File: config.mk
export PLATFORM = asap7
export DESIGN_NAME = pipe_scoreboard
export DESIGN_NICKNAME = d
export VERILOG_FILES = /design/src/rtl/pipe_scoreboard.sv
export SDC_FILE = /design/constraint.sdc
export NUM_CORES = 1
export LEC_CHECK = 0
export BUFFER_PORTS_ARGS = -buffer_cell BUFx4_ASAP7_75t_R
export CORE_AREA = 1.2 1.2 9.4 9.6
export CORNER = BC
export DETAILED_ROUTE_END_ITERATION = 10
export DIE_AREA = 0 0 10.6 10.8
export HOLD_SLACK_MARGIN = 15.0
export PLACE_DENSITY = 0.77
export SKIP_CTS_REPAIR_TIMING = 1
export SLEW_MARGIN = 30
export SYNTH_ARGS = -nofsm -noshare
export SYNTH_HDL_FRONTEND = slang
export SYNTH_SLANG_ARGS = --single-unit
File: constraint.sdc
# times in ps, capacitances in fF
create_clock -name clk -period 340 [get_ports clk]
set_clock_uncertainty 10 [all_clocks]
set_input_delay 17 -clock clk [delete_from_list [all_inputs] [get_ports clk]]
set_output_delay 17 -clock clk [all_outputs]
set_load 5 [all_outputs]
File: src/rtl/pipe_scoreboard.sv
// In-flight destination tracker beside the ID stage: detects RAW hazards against issued writes,
// generates stall and forwarding selects, and counts stall cycles.
module pipe_scoreboard #(
  parameter int unsigned REG_ADDR_W  = 4,
  parameter int unsigned DEPTH       = 3,
  parameter int unsigned RF_WT       = 1,
  parameter int unsigned FWD_EN      = 0,
  parameter int unsigned FLUSH_SLOTS = 0,
  parameter int unsigned SEL_W       = 2
) (
  input  logic                  clk,
  input  logic                  rst,
  input  logic                  id_valid_i,
  input  logic [REG_ADDR_W-1:0] id_src1_i,
  input  logic                  id_has_src1_i,
  input  logic [REG_ADDR_W-1:0] id_src2_i,
  input  logic                  id_two_src_i,
  input  logic                  id_wb_en_i,
  input  logic [REG_ADDR_W-1:0] id_dest_i,
  input  logic                  id_mem_r_en_i,
  input  logic                  flush_i,
  input  logic                  freeze_i,
  output logic                  hazard_o,
  output logic [SEL_W-1:0]      fwd_sel1_o,
  output logic [SEL_W-1:0]      fwd_sel2_o,
  output logic [SEL_W-1:0]      inflight_o,
  output logic [31:0]           stall_cnt_o
);

  // With a write-through regfile the oldest slot is already visible to ID.
  localparam int unsigned CmpSlots = DEPTH - RF_WT;

  logic [DEPTH-1:0]      v_q, v_d;
  logic [DEPTH-1:0]      ld_q, ld_d;
  logic [REG_ADDR_W-1:0] dest_q [DEPTH];
  logic [REG_ADDR_W-1:0] dest_d [DEPTH];
  logic [31:0]           stall_q, stall_d;

  logic             hit1, hit2;
  logic [SEL_W-1:0] idx1, idx2;
  logic             hazard;
  logic [SEL_W-1:0] sel1, sel2;
  logic [SEL_W-1:0] inflight;

  // Youngest match wins: scan from slot0 upward and keep the first hit.
  always_comb begin
    hit1 = 1'b0;
    hit2 = 1'b0;
    idx1 = '0;
    idx2 = '0;
    for (int unsigned k = 0; k < DEPTH; k++) begin
      if (k < CmpSlots && v_q[k] && id_valid_i) begin
        if (!hit1 && id_has_src1_i && dest_q[k] == id_src1_i) begin
          hit1 = 1'b1;
          idx1 = SEL_W'(k);
        end
        if (!hit2 && id_two_src_i && dest_q[k] == id_src2_i) begin
          hit2 = 1'b1;
          idx2 = SEL_W'(k);
        end
      end
    end
  end

  always_comb begin
    hazard = 1'b0;
    sel1   = '0;
    sel2   = '0;
    if (FWD_EN == 0) begin
      hazard = hit1 | hit2;
    end else begin
      // Only a load still in EXE cannot be forwarded.
      hazard = ld_q[0] && ((hit1 && idx1 == '0) || (hit2 && idx2 == '0));
      if (!hazard) begin
        if (hit1) sel1 = idx1 + SEL_W'(1);
        if (hit2) sel2 = idx2 + SEL_W'(1);
      end
    end
  end

  always_comb begin
    v_d    = v_q;
    ld_d   = ld_q;
    dest_d = dest_q;
    if (!freeze_i) begin
      for (int unsigned k = 1; k < DEPTH; k++) begin
        v_d[k]    = v_q[k-1];
        ld_d[k]   = ld_q[k-1];
        dest_d[k] = dest_q[k-1];
      end
      v_d[0]    = id_valid_i & id_wb_en_i & ~hazard & ~flush_i;
      ld_d[0]   = id_mem_r_en_i & v_d[0];
      dest_d[0] = id_dest_i;
      if (flush_i) begin
        for (int unsigned k = 1; k < DEPTH; k++) begin
          if (k <= FLUSH_SLOTS) v_d[k] = 1'b0;
        end
      end
    end
  end

  always_comb begin
    stall_d = stall_q;
    if (hazard && stall_q != 32'hFFFF_FFFF) stall_d = stall_q + 32'd1;
  end

  always_comb begin
    inflight = '0;
    for (int unsigned k = 0; k < DEPTH; k++) begin
      inflight = inflight + SEL_W'(v_q[k]);
    end
  end

  always_ff @(posedge clk or negedge rst) begin
    if (!rst) begin
      v_q     <= '0;
      ld_q    <= '0;
      stall_q <= '0;
      for (int unsigned k = 0; k < DEPTH; k++) dest_q[k] <= '0;
    end else begin
      v_q     <= v_d;
      ld_q    <= ld_d;
      stall_q <= stall_d;
      for (int unsigned k = 0; k < DEPTH; k++) dest_q[k] <= dest_d[k];
    end
  end

  assign hazard_o    = hazard;
  assign fwd_sel1_o  = sel1;
  assign fwd_sel2_o  = sel2;
  assign inflight_o  = inflight;
  assign stall_cnt_o = stall_q;

endmodule

==> results of run 1 <==
==> registers in the layout, indices dropped and copies added (netlist names) <==
register / count
dest_q: 8
stall_cnt_o: 32
v_q: 3
==> worst max-delay path, delay by kind of cell (launching register included) <==
| kind | cells | cell delay [ps] |
|---|---|---|
| DFF | 1 | 56 |
| and+or+nand+nor | 4 | 144 |
| xor gates and xnor gates | 1 | 21 |
| AOI/OAI and AO/OA | 1 | 50 |
==> layer usage <==
| layer | wire length (um) | track usage, % | vias to the layer above |
|---|---|---|---|
| M7 | 0 | 0 | - |
| M3 | 314 | 13.5 | 149 |
| M6 | 0 | 0 | 0 |
| M1 | - | - | 907 |
| M2 | 218 | 14.8 | 1312 |
| M4 | 73 | 3.22 | 29 |
| M5 | 30 | 2.62 | 0 |
==> power groups by stage <==
stage	Clock [mW]	Combinational [mW]	Sequential (mW)
finish	0.0919	0.111	0.157
CTS	0.0942	0.105	0.157
detailed placement	0	0.105	0.161
floorplan	0	0.0748	0.159
global placement	0	0.104	0.161
global route	0.0991	0.116	0.158
==> per-stage QoR <==
step                area [um2]  std cells  setup slack, ps
finish                    46.7        417             40.5
global route              46.7        417             31.6
CTS                       44.9        392             41.7
detailed placement        44.3        384             47.1
global placement          44.3        384             48.0
floorplan                 37.9        280             82.8
==> placed cells by master (no fill, tap or decap) <==
| master | count |
|---|---|
| AND2x2 | 6 |
| AND3x1 | 5 |
| AND4x1 | 1 |
| AO21x1 | 4 |
| AO22x1 | 1 |
| AO31x2 | 1 |
| AOI22x1 | 1 |
| BUFx2 | 30 |
| BUFx4 | 54 |
| DFFASRHQNx1 | 43 |
| FAx1 | 1 |
| INVx1 | 44 |
| INVx3 | 2 |
| INVx4 | 1 |
| NAND2x1 | 8 |
| NOR2x1 | 3 |
| NOR3x1 | 1 |
| OA21x2 | 6 |
| OAI21x1 | 1 |
| OR2x2 | 8 |
| OR2x4 | 1 |
| OR3x1 | 16 |
| OR3x2 | 6 |
| OR3x4 | 1 |
| OR4x1 | 5 |
| OR4x2 | 6 |
| OR5x1 | 8 |
| TIEHIx1 | 43 |
| TIELOx1 | 4 |
| XNOR2x1 | 20 |
| XNOR2x2 | 18 |
| XOR2x2 | 8 |
==> cell families (layout without fill, tap and decap cells) <==
family | Yosys count | in the layout
fa+ha+maj | 1 | 1
simple gates | 75 | 75
flops | 43 | 43
buf+inv | 54 | 131
other cells | 2 | 47
compound gates | 14 | 14
xor+xnor | 46 | 46
==> final timing paths <==
| check | startpoint | endpoint | slack, ps | cells past startpoint |
|---|---|---|---|---|
| max | stall_cnt_o[0] | stall_cnt_o[22] | 40 | 6 |
| min in group clk | id_dest_i[0] | dest_q[8] | 17 | 5 |
| min | rst | stall_cnt_o[16] | 14 | 3 |
| max reg2reg | stall_cnt_o[0] | stall_cnt_o[22] | 40 | 6 |
| min reg2reg | stall_cnt_o[31] | stall_cnt_o[31] | 29 | 1 |
| max in group asynchronous | rst | stall_cnt_o[30] | 269 | 3 |
==> cell type report <==
| cell class | count | area [um2] |
|---|---|---|
| Multi-Input combinational cell | 136 | 16.8 |
| Clock inverter | 3 | 0.233 |
| Sequential cell | 43 | 16.3 |
| Inverter | 44 | 1.92 |
| Tap cell | 60 | 1.75 |
| Fill cell | 361 | 19.3 |
| Clock buffer | 5 | 0.365 |
| Tie cell | 47 | 2.06 |
| Timing Repair Buffer | 79 | 7.33 |
==> flow_metrics.env, run 1 <==
export IMPL_path_cells="OR5x1, OR5x1, NOR3x1, AO31x2, OR5x1, XNOR2x2"
export IMPL_initial_core_util_pct=54.5
export IMPL_firstDrtPassIters=3
export IMPL_grt_pass1_wl_um=1030
export IMPL_clkPwrFrac_pct=25.5
export IMPL_synth_top_area_cell="DFFASRHQNx1"
export IMPL_finalPower_mw=0.360
export IMPL_final_core_util_pct=70.7
export IMPL_nNetsFinal=378
export IMPL_period_needed_ps=300
export IMPL_crit_required_ps=359
export IMPL_num_antenna_cells=0
export IMPL_status="finished clean"
export IMPL_ys_seq_area_share_pct=45.3
export IMPL_cts_sinks=43
export IMPL_fin_crit_sh_pct=88.1
export IMPL_clockBufferDepth=2
export IMPL_synth_most_common_cell="INVx1"
export IMPL_p_leak_nw=26.0
export IMPL_vias=2397
export IMPL_p_comb_share_pct=30.9
export IMPL_fin_tns_setup_ps=0
export IMPL_powerDensity_mw_per_mm2=7710
export IMPL_synth_xor_area_share_pct=21.3
export IMPL_hold_violations=0
export IMPL_hpwlAfterDp_um=491
export IMPL_crit_arrival_ps=319
export IMPL_post_drt_wl_per_cell_um=1.53
export IMPL_core_um2=66.0
export IMPL_hold_ws_ps=13.9
export IMPL_die_x_um=10.6
export IMPL_grt_use_total_pct=6.96
export IMPL_clkSlewWorstSetupHoldPaths_ps=31
export IMPL_cts_buffers_inserted=5
export IMPL_crit_slowest_cell="DFFASRHQNx1"
export IMPL_synth_fa_ha_area_share_pct=0.567
export IMPL_yosys_warnings=1
export IMPL_clk_latency_ps=41
export IMPL_p_seq_share_pct=43.6
export IMPL_crit_type="flip-flop to flip-flop"
export IMPL_holdCritPathClass="primary input to asynchronous set/reset pin"
export IMPL_ir_drop_v=0.00235
export IMPL_async_flop_share_pct=100
export IMPL_area_delta_synth_final_pct=29.9
export IMPL_globalplace_congestion=0.527
export IMPL_wl_um=638
export IMPL_fmax_ghz=3.34
export IMPL_yosys_top_cells_area="DFFASRHQNx1 45%, XNOR2x1 9.7%, XNOR2x2 8.0%, INVx1 5.4%, OR3x1 3.9%"
export IMPL_slowest_delay_ps=56
export IMPL_die_area_um2=114
export IMPL_cts_root_buf="BUFx2"
export IMPL_synth_area_um2=36.0
export IMPL_yosysUniqueCellTypes=31
export IMPL_overflow=0
export IMPL_synth_compound_area_share_pct=4.42
export IMPL_cts_max_level=2
export IMPL_rsz0062_at_grt="false"
export IMPL_syn_avg_cell_area_um2=0.153
export IMPL_synth_comb_area_leader="XOR/XNOR gates"
export IMPL_crit_top_cell="OR5x1"
export IMPL_finalSetupViolations=0
export IMPL_startpoint_type="flip-flop"
export IMPL_core_rowCount=30
export IMPL_intPower_mw=0.228
export IMPL_die_height_um=10.8
export IMPL_drtIter0Drc=26
export IMPL_grt_max_degree=44
export IMPL_synth_top_area_share_pct=45.3
export IMPL_ant_nets=0
export IMPL_drc_errors=0
export IMPL_swShare_pct=36.7
export IMPL_netSwitchingPower_mw=0.132
export IMPL_synth_seq_cells=43
export IMPL_layout_drive_gt1_share_pct=41.5
export IMPL_syn_inst=235
export IMPL_max_cap_violations=0
export IMPL_slew_headroom_pct=53.3
export IMPL_port_buffers=54
export IMPL_yosys_area_share_simple_pct=20.3
export IMPL_synthFlopType="DFFASRHQNx1"
export IMPL_worstMarginPinSlew_ps=150
export IMPL_vias_per_cell=5.75
export IMPL_cts_tree="built"
export IMPL_grt_pass1_vias=2225
export IMPL_crit_path_max_fanout=24
export IMPL_finalMaxSlewViolations=0
export IMPL_endpoint_kind="flip-flop"
export IMPL_io_pins=60
export IMPL_synth_common_cells="44 x INVx1, 43 x DFFASRHQNx1, 20 x XNOR2x1"
No activity file was read; power rests on OpenSTA's default activity.
==> run 2, diff against run 1 <==
--- a/config.mk
+++ b/config.mk
@@ -11,7 +11,7 @@
 export DETAILED_ROUTE_END_ITERATION = 10
 export DIE_AREA = 0 0 10.6 10.8
 export HOLD_SLACK_MARGIN = 15.0
-export PLACE_DENSITY = 0.77
+export PLACE_DENSITY = 0.8
 export SKIP_CTS_REPAIR_TIMING = 1
 export SLEW_MARGIN = 30
 export SYNTH_ARGS = -nofsm -noshare
==> run 2 against run 1 <==
Net effect:
- register-to-register slack is essentially flat
- largest power group unchanged
- maximum frequency up 0.43%
- largest cell class unchanged
- wire length shrank 0.47%
- cell count is 0.72% lower
- clock power up 29%
- combinational power about the same
- non-clock buffer count down 3
==> flow_metrics.env, run 2 (synthesized netlist as in run 1, its figures left out) <==
export IMPL_status="finished clean"
export IMPL_overflow=0
export IMPL_final_core_util_pct=70.8
export IMPL_dp_cells=384
export IMPL_period_needed_ps=298
export IMPL_firstDrtPassIters=4
export IMPL_nNetsFinal=375
export IMPL_io_pins=60
export IMPL_dp_slack_ps=46.9
export IMPL_wl_m3_um=322
export IMPL_intPower_mw=0.257
export IMPL_r2r_start="stall_cnt_o[3]"
export IMPL_crit_path_max_fanout=24
export IMPL_cts_max_level=2
export IMPL_ff2ff_path_depth=6
export IMPL_finalSetupViolations=0
export IMPL_netSwitchingPower_mw=0.130
export IMPL_clkSlewWorstSetupHoldPaths_ps=30
export IMPL_ant_nets=0
export IMPL_dr_wl_m4_um=65
export IMPL_rr_endpoint="stall_cnt_o[22]"
export IMPL_drc_errors=0
export IMPL_port_buffers=54
export IMPL_endpoint_kind="flip-flop"
export IMPL_core_rowCount=30
export IMPL_hold_ws_ps=12.4
export IMPL_fin_tns_setup_ps=0
export IMPL_max_cap_violations=0
export IMPL_cts_root_buf="BUFx2"
export IMPL_final_fill_count=353
export IMPL_r2r_slack_ps=42
export IMPL_grt_pass1_wl_um=1010
export IMPL_area_delta_synth_final_pct=30.0
export IMPL_vias_per_cell=5.72
export IMPL_layout_drive_gt1_share_pct=41.0
export IMPL_powerDensity_mw_per_mm2=8260
export IMPL_worstMarginPinSlew_ps=150
export IMPL_cts_tree="built"
export IMPL_grt_max_degree=44
export IMPL_p_seq_share_pct=40.6
export IMPL_grt_use_total_pct=6.83
export IMPL_finalMaxSlewViolations=0
export IMPL_post_drt_wl_per_cell_um=1.53
export IMPL_vias=2370
export IMPL_clockBufferDepth=2
export IMPL_clkPwrFrac_pct=30.7
export IMPL_clk_latency_ps=41
export IMPL_num_antenna_cells=0
export IMPL_slew_headroom_pct=53.1
export IMPL_largest_reg_flops=32
export IMPL_fin_crit_sh_pct=87.7
export IMPL_hold_violations=0
export IMPL_startpoint_type="flip-flop"
export IMPL_worst_slack_ps=41.8
export IMPL_crit_type="flip-flop to flip-flop"
export IMPL_fin_area_um2=46.7
export IMPL_core_um2=66.0
export IMPL_die_area_um2=114
export IMPL_final_common_cell="BUFx4"
export IMPL_die_height_um=10.8
export IMPL_rsz0062_at_grt="false"
export IMPL_hpwlAfterDp_um=481
export IMPL_die_x_um=10.6
export IMPL_wl_m2_um=216
export IMPL_crit_required_ps=359
export IMPL_fmax_ghz=3.35
export IMPL_crit_arrival_ps=317
export IMPL_holdCritPathClass="primary input to asynchronous set/reset pin"
export IMPL_p_leak_nw=26.2
export IMPL_globalplace_congestion=0.517
export IMPL_ir_drop_v=0.00252
export IMPL_wl_um=635
export IMPL_initial_core_util_pct=54.5
export IMPL_drtIter0Drc=29
export IMPL_grt_pass1_vias=2254
export IMPL_p_comb_share_pct=28.6
export IMPL_stdcell_count=414
export IMPL_mostFrequentLayoutCells="54 x BUFx4, 44 x INVx1, 43 x DFFASRHQNx1, 43 x TIEHIx1, 27 x BUFx2"
export IMPL_swShare_pct=33.6
export IMPL_post_dp_cell_area_um2=44.3
export IMPL_finalPower_mw=0.386
export IMPL_cts_sinks=43
export IMPL_cts_buffers_inserted=5
==> run 2: critical path, cell delays in order (launching register included) <==
cell and delay, ps:
DFFASRHQNx1 51, OR5x1 42, OR5x1 47, NOR3x1 29, AO31x2 51, OR5x1 29
XNOR2x2 21
==> run 2: per-layer routing <==
metal | track usage, % | up-vias | share of wire [%]
M2 | 14.1 | 1310 | 34
M1 | - | 896 | -
M3 | 13.5 | 133 | 51
M6 | 0 | 0 | 0
M5 | 2.73 | 0 | 4.9
M7 | 0 | - | 0
M4 | 3.26 | 31 | 10
==> run 2: power by group through the flow <==
stage / Combinational (mW) / Sequential, mW / Clock [mW]
CTS: 0.105 / 0.157 / 0.120
finish: 0.111 / 0.157 / 0.119
floorplan: 0.0748 / 0.159 / 0
detailed placement: 0.105 / 0.161 / 0
global placement: 0.104 / 0.161 / 0
global route: 0.115 / 0.158 / 0.125
==> run 2: worst max-delay path by stage <==
| stage | startpoint | endpoint | slack [ps] | cells past startpoint |
|---|---|---|---|---|
| finish | stall_cnt_o[3] | stall_cnt_o[22] | 42 | 6 |
| global route | stall_cnt_o[0] | stall_cnt_o[22] | 32 | 6 |
| CTS | stall_cnt_o[0] | stall_cnt_o[22] | 42 | 6 |
| detailed placement | stall_cnt_o[0] | stall_cnt_o[22] | 47 | 6 |
| global placement | stall_cnt_o[0] | stall_cnt_o[22] | 49 | 6 |
| floorplan | stall_cnt_o[0] | stall_cnt_o[9] | 83 | 7 |
==> run 2: layout make-up <==
| type | instances | area, um2 | share of cell area [%] |
|---|---|---|---|
| clock buffers | 7 | 0.773 | 1.65 |
| clock inverters | 1 | 0.0729 | 0.156 |
| inverters | 44 | 1.92 | 4.12 |
| multi-input cells | 136 | 16.8 | 35.8 |
| flip-flops and latches | 43 | 16.3 | 34.9 |
| well taps | 60 | 1.75 | 3.74 |
| tie cells | 47 | 2.06 | 4.40 |
| repair buffers | 76 | 7.12 | 15.2 |
==> run 3, diff against run 2 <==
--- a/config.mk
+++ b/config.mk
@@ -12,6 +12,7 @@
 export DIE_AREA = 0 0 10.6 10.8
 export HOLD_SLACK_MARGIN = 15.0
 export PLACE_DENSITY = 0.8
+export REMOVE_ABC_BUFFERS = 1
 export SKIP_CTS_REPAIR_TIMING = 1
 export SLEW_MARGIN = 30
 export SYNTH_ARGS = -nofsm -noshare
==> run 3 against run 2 <==
Net effect:
- total power decreased by 1.9%
- design area rose by 0.16%
- register-to-register slack lost 9 ps
- sequential cell count did not move
- worst hold slack improved by 1.2 ps
- first-iteration DRC count up 41%
- sequential power about the same
- cell count rose by 0.48%
- maximum frequency decreased by 3.1%
- clock power is 7% lower
- wire length decreased by 3.0%
- via count increased by 2.4%
- critical endpoint unchanged
- highest routed layer unchanged
==> flow_metrics.env, run 3 (synthesized netlist as in run 1, its figures left out) <==
export IMPL_status="finished clean"
export IMPL_wl_um=616
export IMPL_core_um2=66.0
export IMPL_stdcell_count=416
export IMPL_max_cap_violations=0
export IMPL_grt_use_total_pct=6.72
export IMPL_worst_slack_ps=32.3
export IMPL_crit_top_cell="OR5x1"
export IMPL_core_rowCount=30
export IMPL_slowest_delay_ps=56
export IMPL_ant_nets=0
export IMPL_crit_arrival_ps=326
export IMPL_ir_drop_v=0.00268
export IMPL_cts_root_buf="BUFx2"
export IMPL_die_x_um=10.6
export IMPL_hold_violations=0
export IMPL_fin_tns_setup_ps=0
export IMPL_die_area_um2=114
export IMPL_port_buffers=54
export IMPL_rsz0062_at_grt="false"
export IMPL_cts_max_level=2
export IMPL_dp_cells=384
export IMPL_crit_type="flip-flop to flip-flop"
export IMPL_num_antenna_cells=0
export IMPL_dp_slack_ps=47.4
export IMPL_cts_tree="built"
export IMPL_nNetsFinal=377
export IMPL_holdCritPathClass="primary input to asynchronous set/reset pin"
export IMPL_layout_drive_gt1_share_pct=41.3
export IMPL_clk_latency_ps=42
export IMPL_finalMaxSlewViolations=0
export IMPL_cts_buffers_inserted=5
export IMPL_globalplace_congestion=0.545
export IMPL_critPathBufInv=0
export IMPL_p_leak_nw=26.2
export IMPL_cp_top_family="simple AND/OR/NAND/NOR gates"
export IMPL_powerDensity_mw_per_mm2=8090
export IMPL_crit_slowest_cell="DFFASRHQNx1"
export IMPL_vias=2427
export IMPL_drtIter0Drc=41
export IMPL_clkSlewWorstSetupHoldPaths_ps=32
export IMPL_period_needed_ps=308
export IMPL_finalPower_mw=0.379
export IMPL_grt_pass1_wl_um=996
export IMPL_io_pins=60
export IMPL_initial_core_util_pct=54.5
export IMPL_cts_sinks=43
export IMPL_fin_crit_sh_pct=90.5
export IMPL_slew_headroom_pct=55.0
export IMPL_final_common_cell="BUFx4"
export IMPL_vias_per_cell=5.83
export IMPL_mostFrequentLayoutCells="54 x BUFx4, 44 x INVx1, 43 x DFFASRHQNx1, 43 x TIEHIx1, 29 x BUFx2"
export IMPL_endpoint_kind="flip-flop"
export IMPL_final_core_util_pct=70.9
export IMPL_finalSetupViolations=0
export IMPL_grt_pass1_vias=2220
export IMPL_worstMarginPinSlew_ps=144
export IMPL_crit_required_ps=359
export IMPL_path_cells="OR5x1, OR5x1, NOR3x1, AO31x2, OR5x1, XNOR2x2"
export IMPL_fmax_ghz=3.25
export IMPL_die_height_um=10.8
export IMPL_overflow=0
export IMPL_drc_errors=0
export IMPL_firstDrtPassIters=2
export IMPL_hpwlAfterDp_um=462
export IMPL_crit_path_max_fanout=24
export IMPL_area_delta_synth_final_pct=30.2
export IMPL_startpoint_type="flip-flop"
export IMPL_largest_reg_flops=32
export IMPL_grt_max_degree=44
export IMPL_post_drt_wl_per_cell_um=1.48
export IMPL_clockBufferDepth=2
-- run 3: changes by cell type in the layout (fill, tap and decap cells not counted) --
| cell | change |
|---|---|
| BUFx2 | +2 |
| INVx5 | +1 |
| BUFx8 | -1 |
-- run 3: report_power, final --
group / internal [mW] / switching (mW)
logic: 0.0585 / 0.0522
registers: 0.144 / 0.0136
clock network: 0.0444 / 0.0666
total: 0.247 / 0.132
-- run 3: worst register-to-register path: cells and delay by family, from the launching register on --
family	cells	stage delay, ps
xor gates and xnor gates	1	21
and+or+nand+nor	4	160
DFF	1	56
AOI/OAI and AO/OA	1	48
-- run 3: per-stage QoR --
stage	instance area [um2]	hold slack (ps)
global route	46.8	16.6
global placement	44.3	23.7
floorplan	37.0	-9.90
finish	46.8	13.6
CTS	45.1	-22.9
detailed placement	44.3	23.8
-- run 3: layout make-up --
type	count	area, um2
repair buffers	78	7.26
clock buffers	6	0.598
fillers	339	19.2
tie cells	47	2.06
flip-flops and latches	43	16.3
multi-input cells	136	16.8
well taps	60	1.75
clock inverters	2	0.175
inverters	44	1.92
-- run 3: final timing paths --
path	startpoint	end	slack, ps	cells past startpoint
worst min-delay path	rst	stall_cnt_o[16]	14	3
worst min register to register	stall_cnt_o[31]	stall_cnt_o[31]	32	1
max in group asynchronous	rst	dest_q[8]	272	3
worst max register to register	stall_cnt_o[0]	stall_cnt_o[22]	32	6
min in group clk	id_valid_i	v_q[0]	17	5
worst max-delay path	stall_cnt_o[0]	stall_cnt_o[22]	32	6
-- run 3: routing by layer --
metal	track usage, %	vias up	wire [um]
M3	13.8	148	305
M4	2.83	40	69
M5	2.55	0	35
M1	-	900	-
M2	13.7	1339	205
M7	0	-	0
M6	0	0	0
